File: src/rtl/key_event_decoder_pkg.sv
// Shared state encodings, default timing constants and constant helpers
// for the key event decoder and other key-consuming blocks.
package key_event_decoder_pkg;

  typedef enum logic [2:0] {
    IDLE           = 3'd0,
    PRESSED        = 3'd1,
    LONG_HELD      = 3'd2,
    WAIT_SECOND    = 3'd3,
    SECOND_PRESSED = 3'd4
  } state_t;

  localparam int LONG_MS_DEF   = 1000;
  localparam int DCLICK_MS_DEF = 300;
  localparam int REPEAT_MS_DEF = 200;

  function automatic int clog2(input int v);
    int r;
    int x;
    r = 0;
    x = v - 1;
    while (x > 0) begin
      r = r + 1;
      x = x >> 1;
    end
    return r;
  endfunction

  function automatic int max3(input int a, input int b, input int c);
    int m;
    m = (a > b) ? a : b;
    return (m > c) ? m : c;
  endfunction

endpackage

File: src/rtl/key_edge_detect.sv
// Registers the previous "pressed" sample and flags press/release edges.
// Reusable by any block that consumes the debounced key level.
module key_edge_detect (
  input  logic clk_1KHz,
  input  logic rst,
  input  logic act,
  output logic pe,
  output logic re
);

  logic key_d;

  always_ff @(posedge clk_1KHz or posedge rst) begin
    if (rst) key_d <= 1'b0;
    else     key_d <= act;
  end

  // key_d resets inactive so a key held through reset yields a press edge
  assign pe = act & ~key_d;
  assign re = ~act & key_d;

endmodule

File: src/rtl/key_event_decoder.sv
// Turns the debounced key level into one-cycle event pulses
// (press, release, short, long, double, repeat) plus an event counter.
//
// state          | meaning
// IDLE           | key released, nothing pending
// PRESSED        | first press, timing toward long press
// LONG_HELD      | long press reached, auto-repeat running
// WAIT_SECOND    | released after short press, waiting for a second press
// SECOND_PRESSED | second press of a double click, waiting for release
module key_event_decoder
  import key_event_decoder_pkg::*;
#(
  parameter logic ACTIVE_LEVEL = 1'b1,
  parameter int   LONG_MS      = LONG_MS_DEF,
  parameter int   DCLICK_MS    = DCLICK_MS_DEF,
  parameter int   REPEAT_MS    = REPEAT_MS_DEF
) (
  input  logic       clk_1KHz,
  input  logic       rst,
  input  logic       key_level,
  output logic       press_pulse,
  output logic       release_pulse,
  output logic       short_pulse,
  output logic       long_pulse,
  output logic       double_pulse,
  output logic       repeat_pulse,
  output logic       holding,
  output logic [7:0] event_cnt
);

  localparam int TW = clog2(max3(LONG_MS, DCLICK_MS, REPEAT_MS)) + 1;
  localparam logic [TW-1:0] TMAX       = '1;
  localparam logic [TW-1:0] LONG_TC    = TW'(LONG_MS - 1);
  localparam logic [TW-1:0] DCLICK_TC  = TW'(DCLICK_MS - 1);
  localparam logic [TW-1:0] REPEAT_TC  = TW'(REPEAT_MS - 1);

  logic act;
  logic pe;
  logic re;

  state_t          state;
  logic [TW-1:0]   timer;

  assign act = (key_level == ACTIVE_LEVEL);

  key_edge_detect u_edge (
    .clk_1KHz (clk_1KHz),
    .rst      (rst),
    .act      (act),
    .pe       (pe),
    .re       (re)
  );

  always_ff @(posedge clk_1KHz or posedge rst) begin
    if (rst) begin
      state         <= IDLE;
      timer         <= '0;
      press_pulse   <= 1'b0;
      release_pulse <= 1'b0;
      short_pulse   <= 1'b0;
      long_pulse    <= 1'b0;
      double_pulse  <= 1'b0;
      repeat_pulse  <= 1'b0;
      holding       <= 1'b0;
      event_cnt     <= 8'd0;
    end else begin
      press_pulse   <= pe;
      release_pulse <= re;
      short_pulse   <= 1'b0;
      long_pulse    <= 1'b0;
      double_pulse  <= 1'b0;
      repeat_pulse  <= 1'b0;
      holding       <= 1'b0;
      // transitions below override this with a clear
      timer         <= (timer == TMAX) ? timer : timer + 1'b1;

      case (state)
        IDLE: begin
          if (pe) begin
            state <= PRESSED;
            timer <= '0;
          end
        end
        PRESSED: begin
          if (re) begin
            state <= WAIT_SECOND;
            timer <= '0;
          end else if (timer == LONG_TC) begin
            state      <= LONG_HELD;
            timer      <= '0;
            long_pulse <= 1'b1;
            holding    <= 1'b1;
            event_cnt  <= event_cnt + 8'd1;
          end
        end
        LONG_HELD: begin
          if (re) begin
            state <= IDLE;
            timer <= '0;
          end else begin
            holding <= 1'b1;
            if (timer == REPEAT_TC) begin
              repeat_pulse <= 1'b1;
              timer        <= '0;
            end
          end
        end
        WAIT_SECOND: begin
          if (pe) begin
            state <= SECOND_PRESSED;
            timer <= '0;
          end else if (timer == DCLICK_TC) begin
            state       <= IDLE;
            timer       <= '0;
            short_pulse <= 1'b1;
            event_cnt   <= event_cnt + 8'd1;
          end
        end
        SECOND_PRESSED: begin
          if (re) begin
            state        <= IDLE;
            timer        <= '0;
            double_pulse <= 1'b1;
            event_cnt    <= event_cnt + 8'd1;
          end
        end
        default: begin
          state <= IDLE;
          timer <= '0;
        end
      endcase
    end
  end

endmodule
File: config.mk
export PLATFORM = ihp-sg13g2
export DESIGN_NAME = key_event_decoder
export DESIGN_NICKNAME = d
export VERILOG_FILES = /design/src/rtl/key_event_decoder_pkg.sv /design/src/rtl/key_edge_detect.sv /design/src/rtl/key_event_decoder.sv
export SDC_FILE = /design/constraint.sdc
export NUM_CORES = 1
export LEC_CHECK = 0
export BUFFER_PORTS_ARGS = -buffer_cell sg13g2_buf_2
export CAP_MARGIN = 0
export CORE_ASPECT_RATIO = 2
export CORE_MARGIN = 20
export CORE_UTILIZATION = 25
export CTS_BUF_LIST = sg13g2_buf_4 sg13g2_buf_8
export DETAILED_ROUTE_END_ITERATION = 16
export GPL_TIMING_DRIVEN = 0
export PLACE_DENSITY_LB_ADDON = 0.05
export SLEW_MARGIN = 20
export SYNTH_ARGS = -nofsm -noshare
export SYNTH_HDL_FRONTEND = slang
export SYNTH_SLANG_ARGS = --single-unit
File: constraint.sdc
create_clock -name clk_1KHz -period 1.8 [get_ports clk_1KHz]
set_input_delay 0.09 -clock clk_1KHz [delete_from_list [all_inputs] [get_ports clk_1KHz]]
set_output_delay 0.09 -clock clk_1KHz [all_outputs]
set_load 0.1 [all_outputs]
Word level (Yosys, flattened, before mapping)
Index checks and enable logic that the tools add are counted.
{"block": "totals", "output_inout_bits": 15, "in_bits": 3, "regBits": 30, "word_cells": 75}
{"block": "classes", "muxes": 36, "n_reduce_logical": 5, "eq_ne": 17, "bitwise": 4, "addsub": 2}
{"op": "11-bit two-way mux", "n": 9}
{"op": "11-bit case mux with 5 select lines", "n": 1}
{"op": "8-bit two-way mux", "n": 5}
{"op": "8-bit case mux with 3 select lines", "n": 1}
{"op": "3-bit two-way mux", "n": 6}
{"op": "1-bit two-way mux", "n": 12}
{"op": "2-bit inequality test (second input constant)", "n": 6}
{"op": "3-bit case mux with 4 select lines", "n": 1}
{"op": "11-bit by 1-bit adder with 11-bit output (second input constant)", "n": 1}
{"op": "11-bit by 10-bit equality test with 1-bit output (second input constant)", "n": 1}
{"op": "11-bit equality test (second input constant)", "n": 1}
{"op": "11-bit by 8-bit equality test with 1-bit output (second input constant)", "n": 1}
{"op": "11-bit by 9-bit equality test with 1-bit output (second input constant)", "n": 1}
{"op": "8-bit by 1-bit adder with 8-bit output (second input constant)", "n": 1}
{"op": "3-bit by 2-bit equality test with 1-bit output (second input constant)", "n": 2}
{"op": "3-bit inequality test (second input constant)", "n": 2}
{"op": "6-bit AND reduction", "n": 1}
{"op": "4-bit AND reduction", "n": 1}
{"op": "3-bit by 1-bit equality test with 1-bit output (second input constant)", "n": 1}
{"op": "3-bit equality test (second input constant)", "n": 1}
{"op": "3-bit zero test", "n": 1}
{"op": "3-bit nonzero test", "n": 1}
{"op": "1-bit AND", "n": 2}
{"op": "2-bit by 1-bit inequality test with 1-bit output (second input constant)", "n": 1}
{"op": "3 further kinds", "n": 4}

Depth between registers and ports, before layout
Gate-level depths: netlist of run 1.
{"block": "logic_depth", "ltp_word": 5, "depth_mapped": 6, "mapped_depth_nobuf": 6}

Hierarchy
A second synthesis of run 1 with hierarchy kept.
{"block": "unflattened", "hier_cells": 157, "hier_area_um2": 2777.7}
{"mod": "key_event_decoder", "instances": 1, "seq_area_each_um2": 1420.7, "area_per_inst_um2": 2705.1, "cells_per_inst": 153}
{"mod": "key_edge_detect", "instances": 1, "seq_area_each_um2": 49.0, "area_per_inst_um2": 72.6, "cells_per_inst": 4}

Worst setup path after synthesis of run 1
No wires, ideal clock.
{"block": "synth_path", "path_kind": "reg-to-reg", "from": "register event_cnt[0]", "to": "register event_cnt[7]", "path_stages_with_launch": 5, "path_buffers": 0, "setup_time_ns": 0.136, "arrival_time_ns": 1.105, "slack_ns": 0.558, "required_time_ns": 1.664, "period_less_slack_ns": 1.242, "cell_sequence": "dfrbpq_1 and3_1 nand4_1 nor4_1 xor2_1"}
{"block": "synth_between", "elab_chain_len": 4, "elab_cells_between_ends": 7, "classes_between": "add/sub (1); mux (6)"}
{"item": "start: declaration", "line": "key_event_decoder.sv:28", "text": "output logic [7:0] event_cnt"}
{"item": "start signal: assignment", "line": "key_event_decoder.sv:93", "text": "event_cnt <= event_cnt + 8'd1;"}
{"item": "start signal: assignment", "line": "key_event_decoder.sv:116", "text": "event_cnt <= event_cnt + 8'd1;"}
{"item": "start signal: assignment", "line": "key_event_decoder.sv:124", "text": "event_cnt <= event_cnt + 8'd1;"}
{"item": "8-bit by 1-bit adder with 8-bit output *", "line": "key_event_decoder.sv:93, key_event_decoder.sv:116, key_event_decoder.sv:124"}
{"item": "8-bit two-way mux, on equally long branches", "line": "key_event_decoder.sv:112, key_event_decoder.sv:88"}
{"item": "8-bit two-way mux, on equally long branches", "line": "key_event_decoder.sv:109, key_event_decoder.sv:85"}
{"item": "8-bit case mux with 3 select lines *", "line": "key_event_decoder.sv:77", "text": "case (state)"}
Every way passes the cells marked *; elsewhere a longest branch is shown, timed or not. The select of a mux whose other input is x is not followed.
A chain may end at the register's enable or synchronous reset.

Worst setup path in the final report of run 1
{"block": "layout_path", "from": "register timer[3]", "to": "register timer[3]"}
{"block": "layout_between", "elab_chain_len": 5, "elab_cells_between_ends": 15, "classes_between": "add/sub (1); eq/ne (4); mux (10)"}
{"item": "start: declaration", "line": "key_event_decoder.sv:42", "text": "logic [TW-1:0] timer;"}
{"item": "start signal: assignment", "line": "key_event_decoder.sv:75", "text": "timer <= (timer == TMAX) ? timer : timer + 1'b1;"}
{"item": "11-bit by 1-bit adder with 11-bit output or 11-bit equality test (tied branches)", "line": "key_event_decoder.sv:75"}
{"item": "11-bit two-way mux", "line": "key_event_decoder.sv:75"}
{"item": "11-bit two-way mux, on equally long branches", "line": "key_event_decoder.sv:112, key_event_decoder.sv:88, key_event_decoder.sv:102"}
{"item": "11-bit two-way mux, on equally long branches", "line": "key_event_decoder.sv:109, key_event_decoder.sv:85, key_event_decoder.sv:97"}
{"item": "11-bit case mux with 5 select lines *", "line": "key_event_decoder.sv:77"}
Every way passes the cells marked *; elsewhere a longest branch is shown, timed or not.

==> impl_summary.md, run 1 <==
Clock tree
The clock net in this run drives a total of 30 sinks. The number of setup buffers added after CTS is 0. Counting the buffers created by CTS gives 9. Clock-pin slew was measured on the worst setup and hold paths at approximately 0.030 ns. The library cell used as clock root buffer is buf_8. The clock latency reported for the late side of the worst-skew pair is 0.17 ns. The maximum count of clock buffers along a single path is 2. The CTS H-tree depth is 3. The total of hold buffers inserted after clock tree synthesis is 0. The clock tree from TritonCTS is built. The post-CTS resize count is 0.

Synth
The number of different library cells used by synthesis comes to 32. Counting flops and latches in the post-synthesis netlist gives 30. By area the synthesized netlist is led by dfrbpq_1, xor2_1, nor4_1. The number of warnings printed during yosys synthesis is 1. Ranked by instance count, the synthesized netlist is headed by dfrbpq_1, nand2_1, nor2_1. The share of the synthesized area in the top cell type is about half. The sequential fraction of the synthesis area is slightly above 50%.

The synthesized instance count is about 160. Summing every instance area after synthesis gives 2852 µm². The net count after synthesis is ~170. The average instance in the mapped netlist occupies around 18 µm².

For this run, the leading register cell type out of synthesis is dfrbpq_1. Summed over all instances, the cell type with the most area after synthesis is dfrbpq_1. The cell with the most instances after synthesis is dfrbpq_1.

STA
After layout, the worst path uses 86.01% of the clock period. The number of max-fanout violations in the final report is 0. Derived from the worst setup path, the maximum achievable clock frequency is between 0.6 and 0.7 GHz. The count of final hold-check violations was 0.

The clock arrives with 0.002749 ns of skew. Setup repair after global routing left no endpoint under its margin. The final hold slack is ~0.023 ns. The max-slew violation total from the final report is 0. Counting I/O delays and the setup requirement, the final critical path takes approximately 1.5 ns. The final-report setup violation count is 0. In this run the tightest slew margin relative to its limit is 84.87%.

The post-route worst setup slack is between 0.2 and 0.3 ns. The actual slew at the worst max-slew pin is between 0.3 and 0.4 ns. Setup total negative slack on the finished layout was measured at 0 ns.

Critical path
For this design, the slowest cell found on the critical path is and4_2. The kind of launch point of the worst setup path is a flop. The cell that appears most often on the critical path is nand4_1. At the worst endpoint, the arrival time is 1.58 ns.

The required time of the critical path is ~1.8 ns. Traced cell by cell, the critical path runs through and4_2, nand4_1, nor2_2, nand4_1, buf_4, buf_1, a22oi_1. The largest fanout of any net on the critical path is 8. The critical path contains buffers and inverters numbering 2 combined. The critical path in this run is classified as reg -> reg. The worst setup path is captured at a flop. Among cell families on the critical path, the largest total delay comes from simple AND/OR/NAND/NOR gates. The delay of the slowest cell on the worst path is roughly 0.26 ns.

Run status
The flow ran to the end, and the final reports show no timing, DRC or antenna violations.

Placed design
The weighted congestion reported at the end of routability-driven placement is about 0.5. The total half-perimeter wirelength after legalization and detailed placement is ~4800 µm. OpenSTA, run right after detailed placement, puts the worst setup slack at between 0.2 and 0.25 ns.

Buffers placed on the I/O ports in this run total 17.

Route
The routed wire length is between 6000 and 7000 µm. The first routing iteration left 77 violations. The iteration count of the initial detailed-routing pass is 4. Using the TritonRoute via totals, the vias-per-cell ratio works out to roughly 6.6. Dividing the detail-routed wire length by the instance count gives between 30 and 40 µm. The number of routed nets with antenna violations is 0. After detailed routing, the number of remaining DRC violations is 0. The routed layout has around 1,300 vias.

Power
Dividing total power by cell area gives a power density of 772.6 nW/µm². The leakage power figure is around 500 nW. The total chip power is around 0.0025 W. The worst IR drop on VDD is roughly 3.1 mV.

Global routing
The initial antenna violation count is 0. The global-route wire length before repair is 9460 µm. Entering global routing, the biggest net connects 9 pins. Global routing finished with a remaining overflow of 0.

The via count of the first global-routing pass came to about 1,300. Across every metal layer, demand over resource in global routing totals under 10%.

Floorplan
The initialized floorplan defines 39 standard-cell rows. The width of the die is approximately 120 µm. The total core area is approximately 11,000 µm². The full die area is around 22,000 µm².

The y dimension of the die is ~190 µm. In this run the count of I/O pins placed on the die edge is 18. The tap cell instance count is 0. Once the floorplan was initialized, standard cells occupied about a quarter of the core.

Finish
The largest registers in the layout are timer (11), event_cnt (8), state (3). The number of antenna cells inserted is 0. Fill cells in the final layout number roughly 760. The net total in the final layout is about 200. Relative to the synthesized area, the layout overhead comes to 15.52%. The post-route netlist has about a fifth of its cells at a drive strength greater than 1. The register with the most flip-flops in the layout has 11 of them.

The register with the highest flop count is timer.

Hold path
The worst hold-check path type is in -> reg.

Job
Across the run, the number of max-cap violations was 0.
-- final timing paths --
check / end / start / slack (ns) / cells past startpoint
worst max-delay path: timer[3]$_DFF_PP0_ / timer[3]$_DFF_PP0_ / 0.25 / 7
worst min-delay path: u_edge.key_d$_DFF_PP0_ / key_level / 0.02 / 1
worst max register to register: timer[3]$_DFF_PP0_ / timer[3]$_DFF_PP0_ / 0.25 / 7
worst min register to register: event_cnt[7]$_DFFE_PP0P_ / event_cnt[7]$_DFFE_PP0P_ / 0.27 / 1
max in group asynchronous: timer[2]$_DFF_PP0_ / rst / 1.05 / 4
min in group asynchronous: release_pulse$_DFF_PP0_ / rst / 0.44 / 3
-- metal layers --
layer   vias up  global-route usage [%]  routed length (µm)
Metal3       28                   5.126                2100
Metal5        -                       0                   0
Metal4        0                       0                 123
Metal1      680                       -                   -
Metal2      596                   12.59                3885
-- metrics by stage --
stage,std cells,utilization (%),cell area [µm²]
2_1_floorplan,162,-,2852
3_3_place_gp,179,27.06,3006
3_5_place_dp,188,27.65,3072
4_1_cts,199,29.66,3295
5_1_grt,199,29.66,3295
6_report,199,29.66,3295
-- report_power, final --
part / switching [W] / internal, W
clock network: 0.000199 / 0.000369
registers: 0.0000755 / 0.00109
logic: 0.000561 / 0.000247
-- cells in the final DEF (no fill, tap or decap), types with 3 or more instances in the layout --
| master | n |
|---|---|
| buf_8 | 9 |
| nor3_1 | 6 |
| nand4_1 | 3 |
| nor2_1 | 11 |
| or2_1 | 3 |
| nor2b_1 | 3 |
| a21oi_1 | 9 |
| o21ai_1 | 4 |
| nand2_1 | 12 |
| xnor2_1 | 6 |
| and3_1 | 4 |
| a22oi_1 | 5 |
| inv_1 | 12 |
| nand2b_1 | 4 |
| mux2_1 | 4 |
| buf_2 | 19 |
| nor4_1 | 10 |
| nand3_1 | 8 |
| dfrbpq_1 | 30 |
| xor2_1 | 10 |
| buf_1 | 9 |
-- area by class of cell --
class                   instances  area, µm²  area share [%]
repair buffers                 26      219.5           6.663
clock buffers                   9      212.3           6.443
flip-flops and latches         30       1470           44.60
multi-input cells             118       1288           39.10
clock inverters                 2      10.89          0.3304
inverters                      11      61.69           1.872
plain buffers                   3      32.66          0.9912
-- logic make-up (layout without fill, tap and decap cells) --
group | after synthesis | after routing | synth area share, %
buffers and inverters | 14 | 51 | 3.308
flip-flops | 30 | 30 | 51.53
XOR/XNOR | 16 | 16 | 8.143
AND/OR/NAND/NOR | 75 | 75 | 25.96
AO/OA/AOI/OAI | 23 | 23 | 8.518
multiplexers | 4 | 4 | 2.545
-- worst register-to-register path: stages, from the launching register on --
cell	delay (ns)
dfrbpq_1	0.24
and4_2	0.26
nand4_1	0.25
nor2_2	0.15
nand4_1	0.15
buf_4	0.11
buf_1	0.16
a22oi_1	0.11
(Power assumes the default switching activity.)
==> run 2: changes to the inputs <==
CORE_ASPECT_RATIO = unset   (was 2)
SKIP_LAST_GASP = 1   (was unset)
==> run 2 against run 1 <==
  * Routed wire length shrank 8.6%
  * Clock skew is 0.0055 ns higher
  * Utilization up 0.10 points
==> impl_summary.md, run 2 (synthesized netlist as in run 1, its figures left out) <==
Run status
Run status: complete, no violations (unchanged).

Route
The DRC violation count after routing is 0 (unchanged). The number of design-rule violations left by the first detailed-router iteration is 82 (was 77). The number of routed nets with antenna violations was 0 (unchanged). The routed wire length is 5581 µm (was 6109 µm). The total vias in the final route came to 1,287 (was 1,304). The vias per cell came to 6.403 (was 6.553). The routed length per placed instance is 27.77 µm (was 30.70 µm). The iteration count of the initial detailed-routing pass is 4 (unchanged).

Clock tree
The number of setup buffers added after CTS came to 0 (unchanged). The clock-pin slew on the worst setup and hold paths is 0.04 ns (was 0.03 ns). The number of CTS-inserted buffers is 9 (unchanged).

The maximum count of clock buffers along a single path is 2 (unchanged). The post-CTS resize count came to 0 (unchanged). The clock sink count is 30 (unchanged). The CTS H-tree depth is 3 (unchanged). The total of hold buffers inserted after clock tree synthesis is 1 (was 0).

The clock latency reported for the late side of the worst-skew pair is 0.23 ns (was 0.17 ns). The clock tree from TritonCTS is built (unchanged). The library cell used as clock root buffer is buf_4 (was buf_8).

STA
The headroom to the max-slew limit came to 86.26% (was 84.87%). The final clock period utilization by the worst path is 86.97% (was 86.01%). The number of max-fanout violations in the final report is 0 (unchanged).

The count of final hold-check violations came to 0 (unchanged). The final-report setup violation count is 0 (unchanged). The final hold slack came to 0.1923 ns (was 0.02331 ns). The actual slew at the worst max-slew pin came to 0.3444 ns (was 0.3795 ns). The max-slew violation total from the final report is 0 (unchanged).

The final critical-path required period is 1.566 ns (was 1.548 ns). Unrepaired setup endpoints after global routing: false (unchanged). The clock skew after layout is 0.008206 ns (was 0.002749 ns). The final sum of negative setup slack is 0 ns (unchanged). The achievable clock frequency is 0.6388 GHz (was 0.6459 GHz).

Floorplan
The full die area is 21,550 µm² (was 22,070 µm²). The total number of placement rows was 27 (was 39). The width of the die is 146.8 µm (was 115.5 µm). The initial core utilization was 26.23% (was 25.67%). The total core area is 10,880 µm² (was 11,110 µm²). The y dimension of the die is 146.8 µm (was 191.1 µm). The tap cell instance count was 0 (unchanged).

The boundary pin count is 18 (unchanged).

Global routing
The all-layer global routing usage is 3.792% (was 4.155%). The pin count of the biggest net entering global routing is 9 (unchanged). The initial antenna violation count is 0 (unchanged). The via count of the first global-routing pass is 1,339 (was 1,317). The global-route wire length before repair is 8798 µm (was 9460 µm). The final global-route overflow total is 0 (unchanged).

Placed design
The number of buffer cells added on primary ports is 17 (unchanged). The instance area at placement is 3079 µm² (was 3072 µm²). The total half-perimeter wirelength after legalization and detailed placement is 4201 µm (was 4821 µm). The weighted congestion reported at the end of routability-driven placement is 0.4781 (was 0.4999).

Critical path
The number of buffers and inverters on the critical path was 4 (was 2). The delay of the slowest cell on the worst path is 0.36 ns (was 0.26 ns). The required time of the critical path is 1.91 ns (was 1.83 ns). The capturing element type of the critical path is a flop (unchanged). The most frequent cell on the critical path is mux2_1 (was nand4_1). The kind of launch point of the worst setup path was an input pin (was flop). Critical path, cell by cell: dlygate4sd3_1, buf_2, nand2b_1, inv_2, buf_1, mux2_1, nor2_1, nor4_2, mux2_1 (was and4_2, nand4_1, nor2_2, nand4_1, buf_4, buf_1, a22oi_1).

The slowest library cell on the worst path is dlygate4sd3_1 (was and4_2). The critical path arrival came to 1.68 ns (was 1.58 ns). The type of the setup path with the least slack is in -> reg (was reg -> reg). The largest fanout of any net on the critical path is 8 (unchanged). The largest delay contributor family on the critical path is buffers and inverters (was simple AND/OR/NAND/NOR gates).

Finish
The number of antenna cells inserted was 0 (unchanged). The net total in the final layout was 204 (was 202). The register with the highest flop count was timer (unchanged). The area added between synthesis and finish is 13.49% (was 15.52%). The layout filler cell count is 732 (was 762). Largest regs: timer (11), event_cnt (8), state (3) (unchanged). The finished layout cell area is 3237 µm² (was 3295 µm²). The leading cell type in the layout, fill and taps excluded is dfrbpq_1 (unchanged).

The fraction of final layout cells sized beyond drive strength 1 was 19.40% (was 19.60%). Most frequent cells in the layout: dfrbpq_1, buf_2, inv_1, nand2_1, nor2_1 (unchanged). The flip-flop count of the largest register after layout is 11 (unchanged).

Power
The worst IR drop on VDD is 3.939 mV (was 3.088 mV). The total power divided by cell area is 715.6 nW/µm² (was 772.6 nW/µm²). The leakage power figure is 489.7 nW (was 499.9 nW).

Job
The number of max-cap violations is 0 (unchanged).

Hold path
The worst hold-check path type is in -> async (was in -> reg).
run 2: metrics by stage:
step	power [W]	setup slack, ns	std cells	utilization, %
finish	0.002316	0.2345	201	29.76
global route	0.002448	0.1250	201	29.76
CTS	0.002346	0.2197	201	29.76
detailed placement	0.001974	0.3167	189	28.31
global placement	0.001959	0.3635	179	27.64
floorplan	0.001782	0.5584	162	-
run 2: layer usage:
| metal | vias up | routed length, µm | GRT usage, % |
|---|---|---|---|
| Metal2 | 589 | 2818 | 9.347 |
| Metal1 | 674 | - | - |
| Metal3 | 22 | 2689 | 6.197 |
| Metal4 | 2 | 71 | 0 |
| Metal5 | - | 2 | 0 |
run 2: area by class of cell:
| class | instances | area (µm²) | area share (%) |
|---|---|---|---|
| Timing Repair Buffer | 28 | 243.1 | 7.511 |
| Buffer | 3 | 32.66 | 1.009 |
| Multi-Input combinational cell | 118 | 1288 | 39.80 |
| Clock buffer | 9 | 130.6 | 4.036 |
| Inverter | 11 | 61.69 | 1.906 |
| Sequential cell | 30 | 1470 | 45.40 |
| Clock inverter | 2 | 10.89 | 0.3363 |
run 2: where the power goes:
group	internal (W)	total (W)	switching (W)
logic	0.000248	0.000792	0.000543
registers	0.00109	0.00117	0.0000762
clock network	0.000186	0.000358	0.000172
run 2: worst min-delay path, cell delays in order:
cell and delay [ns]:
buf_2 0.06, inv_1 0.03, buf_1 0.12
run 2: path summary, 6_finish.rpt:
kind,from,end,slack [ns],cells past startpoint
max,key_level,state[0]$_DFFE_PP0P_,0.23,9
max in group asynchronous,rst,event_cnt[6]$_DFFE_PP0P_,1.09,5
min,rst,timer[5]$_DFF_PP0_,0.19,3
max reg2reg,timer[3]$_DFF_PP0_,timer[7]$_DFF_PP0_,0.32,7
min reg2reg,state[2]$_DFFE_PP0P_,holding$_DFF_PP0_,0.26,1
min in group clk_1KHz,state[2]$_DFFE_PP0P_,holding$_DFF_PP0_,0.26,1
==> run 3: changes to the inputs <==
RECOVER_POWER = 25   (was unset)
==> run 3 against run 2 <==
  * Total power about the same
  * Worst setup slack got worse by 0.013 ns
  * Register-to-register slack is essentially flat
  * Hold slack unchanged
  * Global-route usage did not move
  * Cell count unchanged
  * Design area fell by 0.17%
  * Critical path type unchanged
  * Largest cell class unchanged
==> impl_summary.md, run 3 (synthesized netlist as in run 1, its figures left out) <==
Critical path
The reg-to-reg critical path startpoint is timer[3]$_DFF_PP0_ (unchanged). The type of the setup path with the least slack is in -> reg (unchanged). The capturing element type of the critical path is a flop (unchanged). The largest fanout of any net on the critical path was 8 (unchanged).

The path depth of the worst reg2reg path is 7 (unchanged). The critical path arrival is 1.69 ns (was 1.68 ns). The launching instance or port of the critical path is key_level (unchanged). The required time of the critical path was 1.91 ns (about the same).

The timing endpoint of the critical path was state[0]$_DFFE_PP0P_ (unchanged). The kind of launch point of the worst setup path is an input pin (unchanged). The capturing point of the worst reg2reg path is timer[7]$_DFF_PP0_ (unchanged). The setup slack of the worst register-to-register path was 0.32 ns (about the same).

Power
The switching power total is 0.0007913 W (was 0.0007914 W). The internal power consumption is 0.001524 W (was 0.001525 W). The portion of total power attributed to sequential cells came to 50.4% (about the same).

The combinational share of power is 34.2% (about the same). The worst IR drop on VDD came to 3.939 mV (about the same). The fraction of power spent switching nets is 34.17% (was 34.16%). The total power divided by cell area is 716.7 nW/µm² (was 715.6 nW/µm²). The fraction of power consumed by the clock network is 15.5% (about the same). The total chip power is 0.002316 W (about the same). The leakage power figure was 489.4 nW (was 489.7 nW).

Clock tree
The maximum count of clock buffers along a single path is 2 (unchanged). The clock sink count is 30 (unchanged). The CTS H-tree depth came to 3 (unchanged). The clock-pin slew on the worst setup and hold paths is 0.04 ns (about the same). The clock tree from TritonCTS is built (unchanged). The library cell used as clock root buffer is buf_4 (unchanged).

The clock latency reported for the late side of the worst-skew pair is 0.23 ns (about the same). The number of CTS-inserted buffers is 9 (unchanged). The number of setup buffers added after CTS is 0 (unchanged).

Route
The DRC violation count after routing came to 0 (unchanged). The vias per cell came to 6.403 (unchanged). The total vias in the final route is 1,287 (unchanged).

The number of routed nets with antenna violations is 0 (unchanged). The iteration count of the initial detailed-routing pass is 4 (unchanged). The routed wire length came to 5579 µm (was 5581 µm). The routed length per placed instance is 27.76 µm (was 27.77 µm). The number of design-rule violations left by the first detailed-router iteration is 82 (unchanged).

Finish
The register with the highest flop count is timer (unchanged). Most frequent cells in the layout: dfrbpq_1, buf_2, inv_1 (was dfrbpq_1, buf_2, inv_1, nand2_1, nor2_1). The area added between synthesis and finish came to 13.30% (was 13.49%).

The leading cell type in the layout, fill and taps excluded is dfrbpq_1 (unchanged). The fraction of final layout cells sized beyond drive strength 1 is 17.91% (was 19.40%). The flip-flop count of the largest register after layout is 11 (unchanged). The number of antenna cells inserted is 0 (unchanged). The finished layout cell area came to 3231 µm² (was 3237 µm²). The net total in the final layout is 204 (unchanged). Largest regs: timer (11), event_cnt (8), state (3) (unchanged). The layout filler cell count is 732 (unchanged).

STA
The clock skew after layout is 0.008206 ns (unchanged). The count of final hold-check violations was 0 (unchanged). The achievable clock frequency came to 0.6333 GHz (was 0.6388 GHz).

The final sum of negative setup slack was 0 ns (unchanged). The headroom to the max-slew limit is 83.19% (was 86.26%). The final critical-path required period was 1.579 ns (was 1.566 ns).

The actual slew at the worst max-slew pin is 0.4215 ns (was 0.3444 ns). The max-slew violation total from the final report is 0 (unchanged). The final clock period utilization by the worst path is 87.72% (was 86.97%). The final-report setup violation count is 0 (unchanged). Unrepaired setup endpoints after global routing: false (unchanged).

The number of max-fanout violations in the final report came to 0 (unchanged).

Run status
Run status: complete, no violations (unchanged).

Global routing
The initial antenna violation count came to 0 (unchanged). The via count of the first global-routing pass is 1,339 (unchanged). The final global-route overflow total is 0 (unchanged). The pin count of the biggest net entering global routing is 9 (unchanged). The all-layer global routing usage is 3.792% (unchanged). The global-route wire length before repair is 8798 µm (unchanged).

Floorplan
The y dimension of the die was 146.8 µm (unchanged). The initial core utilization is 26.23% (unchanged). The width of the die is 146.8 µm (unchanged). The total number of placement rows came to 27 (unchanged). The tap cell instance count is 0 (unchanged). The total core area is 10,880 µm² (unchanged). The full die area is 21,550 µm² (unchanged). The boundary pin count is 18 (unchanged).

Placed design
The total half-perimeter wirelength after legalization and detailed placement is 4201 µm (unchanged). The weighted congestion reported at the end of routability-driven placement was 0.4781 (unchanged). The number of buffer cells added on primary ports was 17 (unchanged). The instance area at placement is 3079 µm² (unchanged).

Hold path
The worst hold-check path type is in -> async (unchanged).

Job
The number of max-cap violations is 0 (unchanged).
## run 3: cell count changes in the layout (fill, tap and decap cells not counted)
cell,delta
buf_2,-2
buf_1,+2
inv_1,+1
inv_2,-1
## run 3: layout make-up
cell class	count	area, µm²	area share, %
Clock buffer	9	130.6	4.043
Buffer	3	32.66	1.011
Clock inverter	2	10.89	0.3369
Multi-Input combinational cell	118	1288	39.87
Inverter	11	59.88	1.853
Timing Repair Buffer	28	239.5	7.412
Sequential cell	30	1470	45.48
## run 3: worst min-delay path by stage
stage	startpoint	endpoint
after floorplan	key_level	u_edge.key_d$_DFF_PP0_
after global placement	key_level	u_edge.key_d$_DFF_PP0_
after detailed placement	key_level	u_edge.key_d$_DFF_PP0_
after CTS	rst	timer[5]$_DFF_PP0_
after global routing	rst	timer[6]$_DFF_PP0_
final	rst	timer[5]$_DFF_PP0_
## run 3: metal layers
metal | GRT usage (%) | vias up | wire, µm
Metal3 | 6.197 | 22 | 2690
Metal1 | - | 674 | -
Metal4 | 0 | 2 | 71
Metal5 | 0 | - | 2
Metal2 | 9.347 | 589 | 2815
## run 3: power by group through the flow
| stage | Sequential (W) | Combinational [W] | Clock (W) |
|---|---|---|---|
| after global routing | 0.00118 | 0.000861 | 0.000405 |
| final | 0.00117 | 0.000791 | 0.000358 |
| after global placement | 0.00118 | 0.000781 | 0 |
| after CTS | 0.00117 | 0.000801 | 0.000378 |
| after detailed placement | 0.00118 | 0.000796 | 0 |
| after floorplan | 0.00138 | 0.000398 | 0 |
## run 3: timing repair
| item | 4_1_cts | 5_1_grt |
|---|---|---|
| gates resized for setup | 0 | 0 |
| hold endpoints to repair | 1 | 0 |
| hold buffers | 1 | 0 |
## run 3: critical path: stages
cell and delay (ns):
dlygate4sd3_1 0.36, buf_1 0.08, nand2b_1 0.15, inv_1 0.07
buf_1 0.18, mux2_1 0.16, nor2_1 0.08, nor4_2 0.30
mux2_1 0.22
## run 3: per-stage QoR
stage | instances | util [%] | setup WS [ns] | hold WS (ns)
floorplan | 162 | - | 0.5584 | 0.1222
global placement | 179 | 27.64 | 0.3635 | 0.1934
detailed placement | 189 | 28.31 | 0.3167 | 0.1959
CTS | 201 | 29.76 | 0.2197 | 0.1987
global route | 201 | 29.71 | 0.09936 | 0.2133
finish | 201 | 29.71 | 0.2210 | 0.1923
